### src/rtl/vector_check_seq_if.sv
// ---------------------------------------------------------------------------
// vector_check_seq_if
// Bundle of the sequencer's test-side buses:
//   rom_addr / rom_ce              -> shared read port of the A, B and EXP ROMs
//   rom_a_q / rom_b_q / rom_exp_q  <- ROM data, one cycle after rom_ce
//   dut_start / dut_ready / dut_done -> ap_ctrl_hs handshake of the core under test
//   dut_a / dut_b                  -> operands driven to the core
//   dut_result                     <- core ap_return, valid with dut_done
// master = sequencer side, slave = ROM/core side.
// ---------------------------------------------------------------------------
interface vector_check_seq_if #(
    parameter int DATA_W = 64,
    parameter int ADDR_W = 5
) ();
    logic [ADDR_W-1:0] rom_addr;
    logic              rom_ce;
    logic [DATA_W-1:0] rom_a_q;
    logic [DATA_W-1:0] rom_b_q;
    logic [DATA_W-1:0] rom_exp_q;
    logic              dut_start;
    logic              dut_ready;
    logic              dut_done;
    logic [DATA_W-1:0] dut_a;
    logic [DATA_W-1:0] dut_b;
    logic [DATA_W-1:0] dut_result;

    modport master (
        output rom_addr, rom_ce,
        input  rom_a_q, rom_b_q, rom_exp_q,
        output dut_start,
        input  dut_ready, dut_done,
        output dut_a, dut_b,
        input  dut_result
    );

    modport slave (
        input  rom_addr, rom_ce,
        output rom_a_q, rom_b_q, rom_exp_q,
        input  dut_start,
        output dut_ready, dut_done,
        input  dut_a, dut_b,
        output dut_result
    );
endinterface

### src/rtl/vector_check_seq.sv
// ---------------------------------------------------------------------------
// vector_check_seq
// Self-checking test-vector sequencer for ap_ctrl_hs arithmetic cores.
// For each of NUM_VEC vectors it reads operand A, operand B and the expected
// result from three 1-cycle-latency ROMs, starts the core, waits for its
// result (bounded by a watchdog) and counts mismatches.
// Ports:
//   ap_clk, ap_rst_n     clock, synchronous active-low reset
//   ap_start             start a run (sampled in IDLE)
//   stop_on_fail         end the run after the first failure (sampled at start)
//   ap_done / ap_ready   one-cycle end-of-run pulse
//   ap_idle              high while idle
//   ap_return            saturating failure count of the last run
//   first_fail_idx/_valid index of the first failing vector
//   timeout_err          last run aborted on the watchdog
//   bus                  ROM read port and core handshake (master side)
// ---------------------------------------------------------------------------
module vector_check_seq #(
    parameter int DATA_W  = 64,
    parameter int NUM_VEC = 20,
    parameter int ADDR_W  = 5,
    parameter int CNT_W   = 8,
    parameter int TIMEOUT = 1024
) (
    input  logic              ap_clk,
    input  logic              ap_rst_n,
    input  logic              ap_start,
    input  logic              stop_on_fail,
    output logic              ap_done,
    output logic              ap_idle,
    output logic              ap_ready,
    output logic [CNT_W-1:0]  ap_return,
    output logic [ADDR_W-1:0] first_fail_idx,
    output logic              first_fail_valid,
    output logic              timeout_err,
    vector_check_seq_if.master bus
);

    localparam int WD_W = $clog2(TIMEOUT);

    localparam logic [2:0] S_IDLE  = 3'd0;
    localparam logic [2:0] S_FETCH = 3'd1;
    localparam logic [2:0] S_LATCH = 3'd2;
    localparam logic [2:0] S_START = 3'd3;
    localparam logic [2:0] S_WAIT  = 3'd4;
    localparam logic [2:0] S_NEXT  = 3'd5;
    localparam logic [2:0] S_DONE  = 3'd6;

    logic [2:0]        state_reg;
    logic [ADDR_W-1:0] idx_reg;
    logic [CNT_W-1:0]  fail_cnt_reg;
    logic [ADDR_W-1:0] first_idx_reg;
    logic              first_valid_reg;
    logic              timeout_reg;
    logic              stop_reg;
    logic              vec_failed_reg;
    logic [WD_W-1:0]   wdog_reg;
    logic [DATA_W-1:0] a_reg;
    logic [DATA_W-1:0] b_reg;
    logic [DATA_W-1:0] exp_reg;

    logic eval_now;
    logic timeout_now;
    logic fail_now;

    // Compare happens either in START (zero-latency core: ready and done
    // together) or in WAIT when done arrives. A watchdog expiry counts as a
    // failure of the current vector too.
    always_comb begin
        eval_now    = ((state_reg == S_START) && bus.dut_ready && bus.dut_done)
                   || ((state_reg == S_WAIT) && bus.dut_done);
        timeout_now = (state_reg == S_WAIT) && !bus.dut_done
                   && (wdog_reg == WD_W'(TIMEOUT - 1));
        fail_now    = (eval_now && (bus.dut_result != exp_reg)) || timeout_now;
    end

    always_ff @(posedge ap_clk) begin
        if (!ap_rst_n) begin
            state_reg       <= S_IDLE;
            idx_reg         <= '0;
            fail_cnt_reg    <= '0;
            first_idx_reg   <= '0;
            first_valid_reg <= 1'b0;
            timeout_reg     <= 1'b0;
            stop_reg        <= 1'b0;
            vec_failed_reg  <= 1'b0;
            wdog_reg        <= '0;
            a_reg           <= '0;
            b_reg           <= '0;
            exp_reg         <= '0;
        end else begin
            if (fail_now) begin
                if (fail_cnt_reg != {CNT_W{1'b1}}) begin
                    fail_cnt_reg <= fail_cnt_reg + 1'b1;
                end
                if (!first_valid_reg) begin
                    first_idx_reg   <= idx_reg;
                    first_valid_reg <= 1'b1;
                end
                vec_failed_reg <= 1'b1;
            end

            case (state_reg)
                S_IDLE: begin
                    if (ap_start) begin
                        idx_reg         <= '0;
                        fail_cnt_reg    <= '0;
                        first_valid_reg <= 1'b0;
                        timeout_reg     <= 1'b0;
                        stop_reg        <= stop_on_fail;
                        state_reg       <= S_FETCH;
                    end
                end
                S_FETCH: begin
                    vec_failed_reg <= 1'b0;
                    state_reg      <= S_LATCH;
                end
                S_LATCH: begin
                    a_reg     <= bus.rom_a_q;
                    b_reg     <= bus.rom_b_q;
                    exp_reg   <= bus.rom_exp_q;
                    state_reg <= S_START;
                end
                S_START: begin
                    if (bus.dut_ready) begin
                        wdog_reg  <= '0;
                        state_reg <= bus.dut_done ? S_NEXT : S_WAIT;
                    end
                end
                S_WAIT: begin
                    wdog_reg <= wdog_reg + 1'b1;
                    if (bus.dut_done) begin
                        state_reg <= S_NEXT;
                    end else if (timeout_now) begin
                        timeout_reg <= 1'b1;
                        state_reg   <= S_DONE;
                    end
                end
                S_NEXT: begin
                    if ((idx_reg == ADDR_W'(NUM_VEC - 1)) || (stop_reg && vec_failed_reg)) begin
                        state_reg <= S_DONE;
                    end else begin
                        idx_reg   <= idx_reg + 1'b1;
                        state_reg <= S_FETCH;
                    end
                end
                S_DONE: begin
                    state_reg <= S_IDLE;
                end
                default: begin
                    state_reg <= S_IDLE;
                end
            endcase
        end
    end

    assign ap_idle          = (state_reg == S_IDLE);
    assign ap_done          = (state_reg == S_DONE);
    assign ap_ready         = ap_done;
    assign ap_return        = fail_cnt_reg;
    assign first_fail_idx   = first_idx_reg;
    assign first_fail_valid = first_valid_reg;
    assign timeout_err      = timeout_reg;

    assign bus.rom_addr  = idx_reg;
    assign bus.rom_ce    = (state_reg == S_FETCH);
    assign bus.dut_start = (state_reg == S_START);
    assign bus.dut_a     = a_reg;
    assign bus.dut_b     = b_reg;

endmodule

### src/flat_wrapper.sv
// flat-port wrapper written by rule: the top's interface ports become plain ports
module vector_check_seq_flat 
#(
    parameter int DATA_W  = 64,
    parameter int NUM_VEC = 20,
    parameter int ADDR_W  = 5,
    parameter int CNT_W   = 8,
    parameter int TIMEOUT = 1024
)
  (ap_clk, ap_rst_n, ap_start, stop_on_fail, ap_done, ap_idle, ap_ready, ap_return, first_fail_idx, first_fail_valid, timeout_err, bus_rom_addr, bus_rom_ce, bus_rom_a_q, bus_rom_b_q, bus_rom_exp_q, bus_dut_start, bus_dut_ready, bus_dut_done, bus_dut_a, bus_dut_b, bus_dut_result);
  vector_check_seq_if #(.DATA_W(DATA_W), .ADDR_W(ADDR_W)) bus_i ();
  input  logic ap_clk;
  input  logic ap_rst_n;
  input  logic ap_start;
  input  logic stop_on_fail;
  output logic ap_done;
  output logic ap_idle;
  output logic ap_ready;
  output logic [CNT_W-1:0] ap_return;
  output logic [ADDR_W-1:0] first_fail_idx;
  output logic first_fail_valid;
  output logic timeout_err;
  output wire logic [$bits(bus_i.rom_addr)-1:0] bus_rom_addr;
  output wire logic [$bits(bus_i.rom_ce)-1:0] bus_rom_ce;
  input wire logic [$bits(bus_i.rom_a_q)-1:0] bus_rom_a_q;
  input wire logic [$bits(bus_i.rom_b_q)-1:0] bus_rom_b_q;
  input wire logic [$bits(bus_i.rom_exp_q)-1:0] bus_rom_exp_q;
  output wire logic [$bits(bus_i.dut_start)-1:0] bus_dut_start;
  input wire logic [$bits(bus_i.dut_ready)-1:0] bus_dut_ready;
  input wire logic [$bits(bus_i.dut_done)-1:0] bus_dut_done;
  output wire logic [$bits(bus_i.dut_a)-1:0] bus_dut_a;
  output wire logic [$bits(bus_i.dut_b)-1:0] bus_dut_b;
  input wire logic [$bits(bus_i.dut_result)-1:0] bus_dut_result;
  assign bus_rom_addr = bus_i.rom_addr;
  assign bus_rom_ce = bus_i.rom_ce;
  assign bus_i.rom_a_q = bus_rom_a_q;
  assign bus_i.rom_b_q = bus_rom_b_q;
  assign bus_i.rom_exp_q = bus_rom_exp_q;
  assign bus_dut_start = bus_i.dut_start;
  assign bus_i.dut_ready = bus_dut_ready;
  assign bus_i.dut_done = bus_dut_done;
  assign bus_dut_a = bus_i.dut_a;
  assign bus_dut_b = bus_i.dut_b;
  assign bus_i.dut_result = bus_dut_result;
  vector_check_seq #(.DATA_W(DATA_W), .NUM_VEC(NUM_VEC), .ADDR_W(ADDR_W), .CNT_W(CNT_W), .TIMEOUT(TIMEOUT)) u_core (.ap_clk(ap_clk), .ap_rst_n(ap_rst_n), .ap_start(ap_start), .stop_on_fail(stop_on_fail), .ap_done(ap_done), .ap_idle(ap_idle), .ap_ready(ap_ready), .ap_return(ap_return), .first_fail_idx(first_fail_idx), .first_fail_valid(first_fail_valid), .timeout_err(timeout_err), .bus(bus_i));
endmodule
### config.mk
export PLATFORM = asap7
export DESIGN_NAME = vector_check_seq_flat
export DESIGN_NICKNAME = d
export VERILOG_FILES = /design/src/rtl/vector_check_seq_if.sv /design/src/rtl/vector_check_seq.sv /design/src/flat_wrapper.sv
export SDC_FILE = /design/constraint.sdc
export NUM_CORES = 1
export LEC_CHECK = 0
export BUFFER_PORTS_ARGS = -buffer_cell BUFx2_ASAP7_75t_R
export CAP_MARGIN = 20
export CORE_MARGIN = 2
export CORE_UTILIZATION = 46
export CORNER = BC
export DETAILED_ROUTE_END_ITERATION = 7
export PLACE_DENSITY = 0.79
export REMOVE_ABC_BUFFERS = 1
export SYNTH_ARGS = -nofsm -noshare
export SYNTH_HDL_FRONTEND = slang
export SYNTH_SLANG_ARGS = --single-unit
### constraint.sdc
# times in ps, capacitances in fF
create_clock -name ap_clk -period 220 [get_ports ap_clk]
set_input_delay 44 -clock ap_clk [delete_from_list [all_inputs] [get_ports ap_clk]]
set_output_delay 44 -clock ap_clk [all_outputs]
set_load 10 [all_outputs]
==> flow_summary.toml <==
[power]
netSwitchingFraction_pct = 39.0
p_clk_share_pct = 17.0
p_comb_share_pct = 51.9
p_switching_w = 0.00348
seqPwrFrac_pct = 31.1
power.total_w = 0.00893
ir_worst_vdd_uv = 11100
p_leak_nw = 161
p_per_area_nw_per_um2 = 39000
internal_power_w = 0.00545

[setup_path]
arrival_ps = 309
cp_max_fo = 7
cp_data_required_time_ps = 289
path_cells = "XOR2x1, AND4x1, AND5x1, AND4x1, NAND2x1, AO21x2, BUFx6f, AO21x1, OA211x2"
cp-end-kind = "flip-flop"
crit_type = "reg2reg"
critPathMaxStageDelay_ps = 47
worst_path_most_repeated_cell = "AND4x1"
ff2ff_path_depth = 9
startpoint_type = "flip-flop"
ff2ff_setup_slack_ps = -20
cp_slowest_cell = "DFFHQNx1"

[layout]
area_delta_synth_final_pct = 57.7
layout.cells.most_common_list = "BUFx2, DFFHQNx1, OA211x2, NAND2x1, INVx1"
multi_input_area_um2 = 67.9
final_nets = 2219
antenna_cells = 0
layout_commonest_cell = "BUFx2"
stdcell_count = 2107
drive_gt1_share_pct = 65.0
final.fill_count = 1086
register_area_um2 = 66.2

[timing]
period_needed_ps = 240
tightest_slew_ps = 107
finalCritPeriodShare_pct = 109
maxSlewViolCount = 0
fin_ws_ps = -20.1
finalSetupViolCount = 169
fmax_ghz = 4.17
fin_worst_skew_ps = 5.64
hold_viol = 0
rsz0062_at_grt = "true"
slew-limit-headroom_pct = 66.5

[floorplan]
die_width_um = 21.8
io_pins = 415
design.die.area_um2 = 474
row_count = 65
dieHeight_um = 21.8
core_um2 = 310
start_util_pct = 46.8

[outcome]
status = "finished, violations left"
violations = "negative setup slack"

[drt]
wire_per_inst_um = 2.61
drt-m2-wl_um = 1570
ant_nets = 0
drtPass1Iterations = 5
wl_m3_um = 2630
route.m4.wl_um = 919
viasPerCell = 6.83
dr_total_vias = 14400
finalWirelength_um = 5490
drtIter0Drc = 337
drc = 0

[synthesis]
yosysUniqueCellTypes = 34
syn_avg_cell_area_um2 = 0.135
synthSimpleGateAreaFrac_pct = 18.1
synthArstFlopShare_pct = 0
synth_compound_area_share_pct = 19.7
synth-main-ff-cell = "DFFHQNx1"
synth_comb_area_leader = "compound AO/OA/AOI/OAI gates"
synth.ff_latch_count = 227
synth_adder_area_share_pct = 0
synthXorXnorAreaFrac_pct = 7.51
yosys_warnings = 1
syn_inst = 1073
synth_seq_area_share_pct = 45.6
netlist_area_um2 = 145

[min_path]
hold_depth = 3
hp-class = "in2reg"

[clock_network]
cts_buffers = 26
clock_sinks = 227
h-tree-depth = 1
clk_latency_ps = 73
cts_max_path_buffers = 3
clockRootBuffer = "BUFx4"
cts_tree = "built"
clkTransAtPathRegs_ps = 14

[grt]
grt_overflow_total = 0
grt_max_degree = 85
grt_pass1_vias = 12800
grt_pass1_wl_um = 6950
groute.usage.overall_pct = 11.3

[placed_design]
dpl.hpwl_um = 3250
routabilityCongestion = 0.614
pre_cts_ws_ps = -34.6
placed_cells_incl_taps = 1649
port_buffers = 414

[run]
maxCapViolCount = 0
## final cells by class
| class | count | share of cell area (%) |
|---|---|---|
| Clock buffer | 48 | 3.49 |
| Inverter | 169 | 3.25 |
| Multi-Input combinational cell | 601 | 29.7 |
| Sequential cell | 227 | 28.9 |
| Tap cell | 130 | 1.66 |
| Timing Repair Buffer | 932 | 33.0 |
## final timing paths
path | end | startpoint
worst min register to register | u_core.ap_return[0] | u_core.ap_return[0]
worst max register to register | u_core.ap_return[3] | u_core.exp_reg[49]
worst min-delay path | u_core.bus.dut_a[17] | bus_rom_a_q[17]
worst max-delay path | u_core.ap_return[3] | u_core.exp_reg[49]
## cells in the mapped netlist (3+ instances only)
master | number | area [µm²]
AND2x2 | 5 | 0.437
AND3x1 | 18 | 1.57
AND4x1 | 13 | 1.33
AND5x1 | 8 | 0.933
AO21x1 | 15 | 1.31
AOI21x1 | 3 | 0.350
BUFx2 | 70 | 5.10
DFFHQNx1 | 227 | 66.2
INVx1 | 168 | 7.35
NAND2x1 | 203 | 17.8
NAND3x1 | 6 | 0.962
NOR2x1 | 9 | 0.787
OA211x2 | 205 | 23.9
OA21x2 | 16 | 1.63
OAI21x1 | 7 | 0.816
OR3x1 | 14 | 1.22
XOR2x1 | 32 | 5.60
XOR2x2 | 33 | 5.29
## power by group through the flow
stage | Sequential (W) | Clock, W | Combinational (W)
3_3_place_gp | 0.00279 | 0 | 0.00378
6_report | 0.00277 | 0.00152 | 0.00464
2_1_floorplan | 0.00203 | 0 | 0.00177
5_1_grt | 0.00279 | 0.00157 | 0.00475
3_5_place_dp | 0.00279 | 0 | 0.00381
4_1_cts | 0.00274 | 0.00152 | 0.00405
## repair_timing
action                                  4_1_cts  5_1_grt
resized for setup                            34       86
endpoints found under the setup margin       20      118
pin swaps                                    55       18
gates cloned                                  1       14
endpoints found under the hold margin       195      114
hold buffers                                249      114
setup buffers                                17       16
## layer usage
metal	track usage, %	part of all wire, %
M2	21.5	29
M3	22.3	48
M4	7.06	17
M5	4.29	6.7
M6	0	0
M7	0	0
## metrics by stage
stage	hold WS (ps)	TNS, ps	utilization, %	cell area, µm²
finish	3.84	-1107	73.9	229
global route	-0.168	-1812	73.9	229
CTS	0.00466	-206	68.8	213
detailed placement	45.5	-416	59.4	184
global placement	44.7	-398	59.4	184
floorplan	43.3	-158703	-	139
## logic make-up (layout without fill, tap and decap cells)
logic type,Yosys count,in the layout
and+or+nand+nor,286,286
xor gates and xnor gates,65,65
DFF,227,227
buffers and inverters,245,1149
AOI/OAI and AO/OA,250,250
## worst max-delay path: cells and delay by family (launching register included)
kind                      cells  cell delay [ps]
and+or+nand+nor               4               84
AOI/OAI and AO/OA             3               63
DFF                           1               47
xor gates and xnor gates      1               20
buffers and inverters         1               19
Power figures use the tool's default switching activity.
